$ cat config.mk
export PLATFORM = ihp-sg13g2
export DESIGN_NAME = serial_pattern_detector
export DESIGN_NICKNAME = d
export VERILOG_FILES = /design/src/rtl/serial_pattern_detector_pkg.sv /design/src/rtl/serial_pattern_detector_sat_counter.sv /design/src/rtl/serial_pattern_detector.sv
export SDC_FILE = /design/constraint.sdc
export NUM_CORES = 1
export LEC_CHECK = 0
export ABC_AREA = 1
export ABC_CLOCK_PERIOD_IN_PS = 1490
export BUFFER_PORTS_ARGS = -buffer_cell sg13g2_buf_4
export CORE_AREA = 18 18 81 84
export DETAILED_ROUTE_END_ITERATION = 10
export DIE_AREA = 0 0 99 102
export GPL_ROUTABILITY_DRIVEN = 0
export SYNTH_ARGS = -nofsm -noshare
export SYNTH_HDL_FRONTEND = slang
export SYNTH_HIERARCHICAL = 1
export SYNTH_SLANG_ARGS = --single-unit
$ cat constraint.sdc
create_clock -name clk -period 1.49 [get_ports clk]
set_clock_uncertainty 0.2 [all_clocks]
set_input_delay 0.298 -clock clk [delete_from_list [all_inputs] [get_ports clk]]
set_output_delay 0.298 -clock clk [all_outputs]
set_load 0.01 [all_outputs]
$ cat src/rtl/serial_pattern_detector_pkg.sv
// Shared defaults for the serial pattern detector: pattern constants and
// the default width of the detection counter.
package serial_pattern_detector_pkg;

   localparam int                     PAT_LEN_DEF = 4;
   localparam logic [PAT_LEN_DEF-1:0] PAT_1011    = 4'b1011;
   localparam int                     CNT_W_DEF   = 8;

endpackage : serial_pattern_detector_pkg

$ cat src/rtl/serial_pattern_detector_sat_counter.sv
// Saturating event counter with a sticky overflow flag.
// The count holds at all-ones; an increment arriving while saturated sets ovf,
// which stays set until clr or rst. clr wins over a same-edge increment.
module sat_counter #(
   parameter int W = 8
) (
   input  logic         clk,
   input  logic         rst,
   input  logic         inc,
   input  logic         clr,
   output logic [W-1:0] cnt,
   output logic         ovf
);

   // Count register: reset/clear first, then saturating increment.
   always_ff @(posedge clk) begin
      if (rst || clr) begin
         cnt <= '0;
         ovf <= 1'b0;
      end else if (inc) begin
         if (cnt == {W{1'b1}}) begin
            ovf <= 1'b1;
         end else begin
            cnt <= cnt + W'(1);
         end
      end
   end

endmodule : sat_counter

$ cat src/rtl/serial_pattern_detector.sv
// Serial pattern detector: shifts in enabled samples of din, flags a
// registered one-cycle match when the last PAT_LEN samples equal PATTERN
// (MSB = oldest bit) and counts detections in a saturating counter.
// A fill counter guards against matching on the zero-initialised history.
module serial_pattern_detector
   import serial_pattern_detector_pkg::*;
#(
   parameter int                 PAT_LEN = PAT_LEN_DEF,
   parameter logic [PAT_LEN-1:0] PATTERN = PAT_1011,
   parameter bit                 OVERLAP = 1'b1,
   parameter int                 CNT_W   = CNT_W_DEF
) (
   input  logic             clk,
   input  logic             rst,
   input  logic             en,
   input  logic             din,
   input  logic             clr_count,
   output logic             match,
   output logic [CNT_W-1:0] match_count,
   output logic             count_ovf
);

   localparam int                FILL_W    = $clog2(PAT_LEN + 1);
   localparam logic [FILL_W-1:0] FILL_FULL = FILL_W'(PAT_LEN);

   logic [PAT_LEN-1:0] hist;
   logic [PAT_LEN-1:0] hist_n;
   logic [FILL_W-1:0]  fill;
   logic [FILL_W-1:0]  fill_n;
   logic               hit;

   // Candidate history/fill after an enabled sample and the resulting hit.
   always_comb begin
      hist_n = {hist[PAT_LEN-2:0], din};
      fill_n = (fill == FILL_FULL) ? FILL_FULL : fill + FILL_W'(1);
      hit    = en && (fill_n == FILL_FULL) && (hist_n == PATTERN);
   end

   // History, fill and the registered match pulse; non-overlap mode restarts
   // the history after every hit so the next detection needs fresh bits.
   always_ff @(posedge clk) begin
      if (rst) begin
         hist  <= '0;
         fill  <= '0;
         match <= 1'b0;
      end else begin
         match <= hit;
         if (en) begin
            if (hit && !OVERLAP) begin
               hist <= '0;
               fill <= '0;
            end else begin
               hist <= hist_n;
               fill <= fill_n;
            end
         end
      end
   end

   sat_counter #(
      .W(CNT_W)
   ) u_count (
      .clk (clk),
      .rst (rst),
      .inc (hit),
      .clr (clr_count),
      .cnt (match_count),
      .ovf (count_ovf)
   );

endmodule : serial_pattern_detector

==> results of run 1 <==
==> worst max-delay path by stage <==
stage / from / end / cells past startpoint
floorplan: en / u_count/cnt[1] / 12
global placement: en / u_count/cnt[1] / 11
detailed placement: en / u_count/cnt[5] / 9
CTS: u_count/cnt[0] / u_count/cnt[0] / 6
global route: u_count/cnt[2] / u_count/cnt[0] / 6
finish: u_count/cnt[0] / u_count/cnt[0] / 6
==> through the flow <==
stage                     area [um2]  util, %  cells
final                           1860     46.5    138
after CTS                       1860     46.5    138
after global routing            1860     46.5    138
after global placement          1820     45.3    133
after floorplan                 1650        -    119
after detailed placement        1820     45.3    133
==> report_power, final <==
part | internal, W | total (W) | switching [W]
Combinational | 0.0000138 | 0.0000312 | 0.0000173
Clock | 0.0000663 | 0.000159 | 0.0000928
Sequential | 0.000588 | 0.000593 | 0.00000497
==> critical path: cells and delay by family, from the launching register on <==
kind / cells / cell delay [ps]
flip-flops: 1 / 250
AND/OR/NAND/NOR: 5 / 650
AO/OA/AOI/OAI: 1 / 80
==> per-layer routing <==
| metal | part of all wire, % | vias to the layer above | track usage, % |
|---|---|---|---|
| Metal5 | 0 | - | 0 |
| Metal4 | 5.4 | 0 | 0 |
| Metal3 | 43 | 37 | 5.50 |
| Metal2 | 52 | 290 | 9.31 |
| Metal1 | - | 392 | - |
==> sequential cells by signal, summed over array words and instances, names as in the netlist <==
register	count
u_count/ovf	1
hist	3
u_count/cnt	8
match	1
fill	3
==> final cells by class <==
class                      instances  area (um2)  share of cell area [%]
clock buffer                       5        45.4                    2.43
sequential                        16         784                    42.1
tie                               16         116                    6.23
timing repair buffer              16         218                    11.7
inverter                          14        78.0                    4.19
multi-input combinational         71         622                    33.4
==> synthesized netlist by cell type (all sizes together) <==
cell    number  area, um2
a21oi       10       90.7
and2         1       9.07
buf          2       52.6
dfrbpq      16        784
inv         14       78.0
nand2       25        192
nand2b       2       18.1
nand3        9       81.6
nand4        1       10.9
nor2        11       87.1
nor2b        4       43.5
nor3         3       27.2
o21ai        2       18.1
tiehi        2       14.5
xnor2        2       29.0
xor2         1       14.5
==> cell families (layout without fill, tap and decap cells) <==
group	Yosys count	in the layout	synth area share, %
xor gates and xnor gates	3	3	2.81
other	2	16	0.936
AOI/OAI and AO/OA	12	12	7.02
buffers and inverters	16	35	8.42
and+or+nand+nor	56	56	30.3
DFF	16	16	50.5
==> results.tsv, run 1 <==
stage	metric	value	unit
status	outcome	complete, no violations	
clock_tree	CTS tree	built	
worst_setup_path	crit-path most repeated cell	nand2_1	
timing	post-route setup TNS	0	ps
timing	final setup violation count	0	
timing	Worst Hold Margin	54.2	ps
grt	vias in the first global route	663	
floorplan	TAP cells	0	
worst_hold_path	Hold Path Class	in -> reg	
final_layout	final-stage net count	145	
drt	Antenna Nets Post-Route	0	
timing	max-fanout violation count	0	
yosys	#FFs+latches synth	16	
grt	largest net degree at the start of global routing	9	
clock_tree	post-CTS setup buffers	0	
clock_tree	CTS resizes	0	
worst_setup_path	WP data required	1350	ps
worst_setup_path	Largest stage delay, worst path	270	ps
floorplan	row count	17	
drt	Metal3 Routed Length	960	um
floorplan	chip width	99	um
worst_setup_path	RR Startpoint	u_count/cnt[0]	
final_layout	most frequent cells in the layout	22 x nand2_1, 16 x dfrbpq_1, 16 x tiehi	
drt	Metal2 wire length	1170	um
power	leakage power	141	nW
placed_design	hpwl dp	1800	um
final_layout	ratio of cells with drive above 1 in the final layout	19.6	%
floorplan	height of the die	102	um
clock_tree	CTS root buf	buf_2	
yosys	Mapped Area	0.00155	mm2
drt	DRC violations left	0	
worst_setup_path	crit path kind	reg -> reg	
worst_setup_path	Reg2Reg Depth	6	
yosys	register area share after synthesis	50.5	%
drt	drt wl/cell	16.3	um
yosys	Syn. warnings	4	
worst_hold_path	min-delay src	rst	
clock_tree	CTS buffer count	5	
worst_setup_path	FF-to-FF End	u_count/cnt[0]	
run	Max Cap Violations	0	
yosys	mean post-synth cell area	14.8	um2
drt	Metal4 wire length	121	um
placed_design	Post-Place Worst Slack	108	ps
timing	fmax	777	MHz
clock_tree	later-pin clock latency in the skew report	180	ps
drt	Initial DRT Pass Iterations	4	
timing	Final WS setup	203	ps
final_layout	most common cell after layout, fill and taps aside	nand2_1	
clock_tree	clk buf depth	2	
worst_hold_path	WHS Path Cells	2	
timing	max-slew violations	0	
drt	drt total wl	2250	um
worst_setup_path	crit start category	flop	
grt	initial antenna violation count	0	
timing	worst-margin pin slew	282	ps
final_layout	diode count	0	
timing	Worst slew margin	88.7	%
drt	via total after detailed routing	719	
yosys	Synth cell types	21	
placed_design	input/output buffers	14	
worst_setup_path	Slowest-stage cell, CP	nand4_1	
final_layout	Layout fillers	246	
floorplan	Starting Density	38.7	%
power	Worst VDD drop	4.04	mV
timing	Final Hold Vio Count	0	
clock_tree	CTS H-Tree Depth	2	
timing	RSZ-0062 raised after global routing	false	
clock_tree	CTS sink cnt	16	
power	Power Dens Cells	421	mW/mm2
timing	Period Utilization, post-route	86.4	%
worst_setup_path	Worst Path Max Fanout	6	
power	Overall Power	0.000784	W
drt	Initial DRC Count	50	
yosys	Mapped Cells	105	
grt	GRT Total Usage	3.61	%
timing	Tmin final	1290	ps
clock_tree	Worst-path clk slew	50	ps
worst_setup_path	CP arrival	1140	ps
worst_setup_path	CP Capture Type	flop	
grt	first-pass GRT wire length	3830	um
floorplan	Die ar.	0.0101	mm2
floorplan	Ports	15	
worst_setup_path	crit path cell chain	nand2_1 > nor2_2 > nand4_1 > nand2_1 > nand2_1 > a21oi_1	
drt	via/cell ratio	5.21	
grt	GRT Residual Overflow	0	
floorplan	core area	0.00401	mm2
clock_tree	Hold-fix buffers, CTS	0	
worst_hold_path	Worst Hold End	hist[1]	
final_layout	Syn-to-layout area delta	20.1	%
worst_setup_path	flop2flop setup slack	200	ps
Note: power is estimated with default switching activity, not from simulation.
==> run 2, diff against run 1 <==
--- a/config.mk
+++ b/config.mk
@@ -12,6 +12,7 @@
 export DETAILED_ROUTE_END_ITERATION = 10
 export DIE_AREA = 0 0 99 102
 export GPL_ROUTABILITY_DRIVEN = 0
+export REMOVE_ABC_BUFFERS = 1
 export SYNTH_ARGS = -nofsm -noshare
 export SYNTH_HDL_FRONTEND = slang
 export SYNTH_HIERARCHICAL = 1
==> run 2 against run 1 <==
Via count down 3.6%; utilization unchanged; cell count unchanged; non-clock buffer count unchanged; worst setup slack better by 21 ps; routed wire length up 3.0%; fmax up 1.6%; critical path depth unchanged; highest routed layer unchanged.
==> results.tsv, run 2 (synthesized netlist as in run 1, its figures left out) <==
stage	metric	value	unit	change
clock_tree	CTS resizes	0		unchanged
power	Reg power frac	76.0	%	was 75.7%
timing	final setup violation count	0		unchanged
clock_tree	CTS tree	built		unchanged
placed_design	input/output buffers	14		unchanged
placed_design	dpl cells	133		unchanged
power	switching pwr	0.000112	W	was 0.000115 W
final_layout	most common cell after layout, fill and taps aside	nand2_1		unchanged
timing	Tmin final	1270	ps	was 1290 ps
worst_hold_path	Hold Path Class	in -> reg		unchanged
final_layout	Non-Filler Instances	138		unchanged
floorplan	chip width	99	um	unchanged
clock_tree	Hold-fix buffers, CTS	0		unchanged
grt	initial antenna violation count	0		unchanged
floorplan	height of the die	102	um	unchanged
power	Overall Power	0.000781	W	was 0.000784 W
clock_tree	CTS H-Tree Depth	2		unchanged
status	outcome	complete, no violations		unchanged
worst_setup_path	CP Capture Type	flop		unchanged
grt	grt Metal3 use	5.69	%	was 5.50%
timing	Final Hold Vio Count	0		unchanged
grt	GRT Residual Overflow	0		unchanged
drt	Initial DRT Pass Iterations	4		unchanged
clock_tree	post-CTS setup buffers	0		unchanged
floorplan	row count	17		unchanged
clock_tree	CTS buffer count	5		unchanged
drt	via total after detailed routing	693		was 719
drt	Antenna Nets Post-Route	0		unchanged
final_layout	most frequent cells in the layout	22 x nand2_1, 16 x dfrbpq_1, 16 x tiehi		unchanged
power	Power Dens Cells	419	mW/mm2	was 421 mW/mm2
clock_tree	clk buf depth	2		unchanged
worst_setup_path	Worst Path Max Fanout	5		was 6
placed_design	DP Area	0.00182	mm2	unchanged
final_layout	Largest regs	u_count/cnt: 8 flops, fill: 3 flops, hist: 3 flops		unchanged
floorplan	TAP cells	0		unchanged
power	Worst VDD drop	3.33	mV	was 4.04 mV
floorplan	Starting Density	38.7	%	unchanged
final_layout	Layout fillers	251		was 246
grt	Metal4 Use GR	0	%	unchanged
placed_design	hpwl dp	1850	um	was 1800 um
worst_setup_path	crit start category	flop		unchanged
timing	post-route setup TNS	0	ps	unchanged
grt	GR Layer Usage Metal2	9.45	%	was 9.31%
drt	drt total wl	2320	um	was 2250 um
timing	fmax	790	MHz	was 777 MHz
grt	vias in the first global route	666		was 663
power	leakage power	140	nW	was 141 nW
worst_setup_path	CP arrival	1120	ps	was 1140 ps
timing	max-slew violations	0		unchanged
clock_tree	later-pin clock latency in the skew report	180	ps	about the same
floorplan	Die ar.	0.0101	mm2	unchanged
power	sw frac	14.4	%	was 14.7%
drt	DRC violations left	0		unchanged
floorplan	core area	0.00401	mm2	unchanged
grt	largest net degree at the start of global routing	8		was 9
final_layout	ratio of cells with drive above 1 in the final layout	19.6	%	unchanged
final_layout	Largest register FFs	8		unchanged
clock_tree	CTS sink cnt	16		unchanged
drt	Initial DRC Count	42		was 50
worst_setup_path	WP data required	1350	ps	about the same
drt	drt wl/cell	16.8	um	was 16.3 um
power	Int Pwr	0.000669	W	was 0.000668 W
power	Clock power frac	19.9	%	was 20.3%
final_layout	Syn-to-layout area delta	20.1	%	unchanged
final_layout	most flop-heavy register	u_count/cnt		unchanged
worst_setup_path	crit path kind	reg -> reg		unchanged
run	Max Cap Violations	0		unchanged
timing	RSZ-0062 raised after global routing	false		unchanged
power	Comb pwr share	4.1	%	was 4.0%
clock_tree	Worst-path clk slew	50	ps	about the same
final_layout	post-route cell area	0.00186	mm2	unchanged
floorplan	Ports	15		unchanged
grt	GRT Total Usage	3.69	%	was 3.61%
clock_tree	CTS root buf	buf_2		unchanged
final_layout	diode count	0		unchanged
grt	Most Used Layer, Global Route	Metal2		unchanged
grt	first-pass GRT wire length	3900	um	was 3830 um
timing	Period Utilization, post-route	85.0	%	was 86.4%
timing	Worst slew margin	88.9	%	was 88.7%
drt	via/cell ratio	5.02		was 5.21
final_layout	final-stage net count	145		unchanged
timing	max-fanout violation count	0		unchanged
timing	worst-margin pin slew	278	ps	was 282 ps
final_layout	fin util	46.5	%	unchanged
-- run 2: path summary, 6_finish.rpt --
path / cells after the start / end / startpoint / slack (ps)
setup / recovery: 6 / u_count/cnt[2] / u_count/cnt[2] / 220
hold / removal: 2 / hist[1] / rst / 60
setup reg to reg: 6 / u_count/cnt[2] / u_count/cnt[2] / 220
hold reg to reg: 2 / u_count/ovf / u_count/ovf / 100
-- run 2: through the flow --
stage	hold slack, ps	setup slack [ps]
floorplan	70.6	257
global placement	88.0	171
detailed placement	92.0	137
CTS	54.8	205
global route	37.6	83.6
finish	59.6	224
-- run 2: routing by layer --
layer	wire, um	vias to the layer above
Metal5	0	-
Metal2	1280	291
Metal1	-	394
Metal4	23	0
Metal3	1010	8
-- run 2: power by group through the flow --
stage	clock network, W	logic (W)	registers, W
after floorplan	0	0.0000192	0.000600
after global placement	0	0.0000305	0.000601
after global routing	0.000183	0.0000361	0.000593
final	0.000156	0.0000317	0.000594
after detailed placement	0	0.0000313	0.000602
after CTS	0.000165	0.0000314	0.000593
-- run 2: critical path, cell delays in order (launching register included) --
cell,delay (ps)
dfrbpq_1,240
nand2_1,80
nor2_2,100
nand4_1,260
nand2_2,110
nand2_1,70
a21oi_1,80
-- run 2: final cells by class --
cell class | instances | area (um2) | share of cell area (%)
Tie cell | 16 | 116 | 6.23
Multi-Input combinational cell | 71 | 622 | 33.4
Sequential cell | 16 | 784 | 42.1
Timing Repair Buffer | 16 | 218 | 11.7
Inverter | 14 | 78.0 | 4.19
Clock buffer | 5 | 45.4 | 2.43
==> run 3, diff against run 2 <==
--- a/config.mk
+++ b/config.mk
@@ -6,7 +6,7 @@
 export NUM_CORES = 1
 export LEC_CHECK = 0
 export ABC_AREA = 1
-export ABC_CLOCK_PERIOD_IN_PS = 1490
+export ABC_CLOCK_PERIOD_IN_PS = 1100
 export BUFFER_PORTS_ARGS = -buffer_cell sg13g2_buf_4
 export CORE_AREA = 18 18 81 84
 export DETAILED_ROUTE_END_ITERATION = 10
==> constraint.sdc (replaced) <==
create_clock -name clk -period 1.1 [get_ports clk]
set_clock_uncertainty 0.2 [all_clocks]
set_input_delay 0.22 -clock clk [delete_from_list [all_inputs] [get_ports clk]]
set_output_delay 0.22 -clock clk [all_outputs]
set_load 0.01 [all_outputs]
==> run 3 against run 2 <==
Critical path type unchanged; utilization grew 8.1 points; non-clock buffer count grew 33; via count grew 17%; cell count grew 24%; the flow now finishes with violations (negative setup slack); clock power grew 40%.
==> results.tsv, run 3 (synthesized netlist as in run 1, its figures left out) <==
stage	metric	value	unit	change
worst_setup_path	CP arrival	1060	ps	was 1120 ps
timing	worst-margin pin slew	160	ps	was 278 ps
clock_tree	CTS buffer count	5		unchanged
worst_setup_path	crit start category	flop		unchanged
drt	drt total wl	3010	um	was 2320 um
placed_design	hpwl dp	2140	um	was 1850 um
clock_tree	Worst-path clk slew	50	ps	about the same
status	outcome	finished with violations		was complete, no violations
placed_design	Post-Place Worst Slack	-167	ps	was 137 ps
floorplan	Die ar.	0.0101	mm2	unchanged
timing	Worst slew margin	93.6	%	was 88.9%
clock_tree	CTS sink cnt	16		unchanged
floorplan	core area	0.00401	mm2	unchanged
worst_setup_path	Worst Path Max Fanout	5		unchanged
final_layout	most common cell after layout, fill and taps aside	buf_1		was nand2_1
drt	Metal4 wire length	70	um	was 23 um
final_layout	most flop-heavy register	u_count/cnt		unchanged
drt	Initial DRC Count	52		was 42
timing	max-slew violations	0		unchanged
final_layout	diode count	0		unchanged
grt	GRT Residual Overflow	0		unchanged
clock_tree	clk buf depth	2		unchanged
timing	max-fanout violation count	0		unchanged
drt	Metal3 Routed Length	1090	um	was 1010 um
timing	Final Hold Vio Count	0		unchanged
grt	initial antenna violation count	0		unchanged
timing	Final WS setup	-104	ps	was 224 ps
power	Worst VDD drop	4.50	mV	was 3.33 mV
drt	Antenna Nets Post-Route	0		unchanged
drt	Initial DRT Pass Iterations	4		unchanged
power	Overall Power	0.00108	W	was 0.000781 W
floorplan	height of the die	102	um	unchanged
worst_setup_path	crit path kind	reg -> reg		unchanged
timing	Period Utilization, post-route	109	%	was 85.0%
final_layout	ratio of cells with drive above 1 in the final layout	29.2	%	was 19.6%
power	leakage power	121	nW	was 140 nW
final_layout	Largest regs	u_count/cnt: 8 flops, fill: 3 flops, hist: 3 flops		unchanged
grt	vias in the first global route	820		was 666
floorplan	TAP cells	0		unchanged
grt	largest net degree at the start of global routing	8		unchanged
drt	Metal2 wire length	1840	um	was 1280 um
worst_setup_path	WP data required	950	ps	was 1350 ps
status	violated checks	negative setup slack		
worst_setup_path	CP Capture Type	flop		unchanged
clock_tree	CTS H-Tree Depth	2		unchanged
final_layout	Largest register FFs	8		unchanged
floorplan	chip width	99	um	unchanged
final_layout	final-stage net count	178		was 145
drt	drt wl/cell	17.6	um	was 16.8 um
run	Max Cap Violations	0		unchanged
final_layout	Syn-to-layout area delta	41.1	%	was 20.1%
drt	via total after detailed routing	810		was 693
timing	fmax	831	MHz	was 790 MHz
drt	DRC violations left	0		unchanged
floorplan	Starting Density	38.7	%	unchanged
floorplan	Ports	15		unchanged
grt	GRT Total Usage	4.56	%	was 3.69%
clock_tree	later-pin clock latency in the skew report	190	ps	was 180 ps
floorplan	row count	17		unchanged
timing	Tmin final	1200	ps	was 1270 ps
power	Power Dens Cells	495	mW/mm2	was 419 mW/mm2
clock_tree	CTS tree	built		unchanged
placed_design	input/output buffers	14		unchanged
timing	RSZ-0062 raised after global routing	true		was false
timing	final setup violation count	7		was 0
final_layout	most frequent cells in the layout	30 x buf_1, 16 x tiehi, 15 x buf_4		was 22 x nand2_1, 16 x dfrbpq_1, 16 x tiehi
drt	via/cell ratio	4.74		was 5.02
final_layout	fin util	54.6	%	was 46.5%
grt	first-pass GRT wire length	4940	um	was 3900 um
worst_hold_path	Hold Path Class	in -> reg		unchanged
clock_tree	CTS root buf	buf_2		unchanged
[run 3: power by group]
part           internal [W]  switching [W]
logic             0.0000285      0.0000326
registers          0.000799     0.00000496
clock network     0.0000899       0.000128
[run 3: layer usage]
metal	track usage, %	share of wire [%]	up-vias
Metal5	0	0	-
Metal4	0	2.3	0
Metal3	5.98	36	19
Metal2	13.0	61	332
Metal1	-	-	459
[run 3: worst paths after layout]
kind | start | to | slack (ps) | depth (start not counted)
hold / removal | rst | fill[0] | 40 | 3
setup reg to reg | u_count/cnt[0] | u_count/cnt[3] | -100 | 7
setup / recovery | u_count/cnt[0] | u_count/cnt[3] | -100 | 7
hold reg to reg | u_count/ovf | u_count/ovf | 110 | 2
[run 3: timing repair]
item | in CTS | in global routing
hold buffers | 1 | 0
resized for setup | 13 | 9
setup endpoints to repair | 8 | 12
setup buffers | 11 | 4
hold endpoints to repair | 3 | 0
pin swaps | 5 | 2
[run 3: critical path: stages (launching register included)]
cell and delay, ps:
dfrbpq_1 200, nand2_2 60, nor2_2 100, nand4_1 180, buf_4 130, nand2_2 60
nand2_2 60, a21oi_1 80
[run 3: cell type report]
cell class	count	area, um2
tie	16	116
multi-input combinational	71	670
inverter	14	85.3
clock buffer	5	45.4
sequential	16	793
fill	255	1820
timing repair buffer	49	479
[run 3: metrics by stage]
stage          cells  hold slack (ps)  setup TNS [ps]  area (um2)
2_1_floorplan    117             70.6            -115        1600
3_3_place_gp     153             91.2            -621        1970
3_5_place_dp     153             89.4           -1040        1970
4_1_cts          169             29.1               0        2140
5_1_grt          171             18.5            -799        2190
6_report         171             38.6            -431        2190
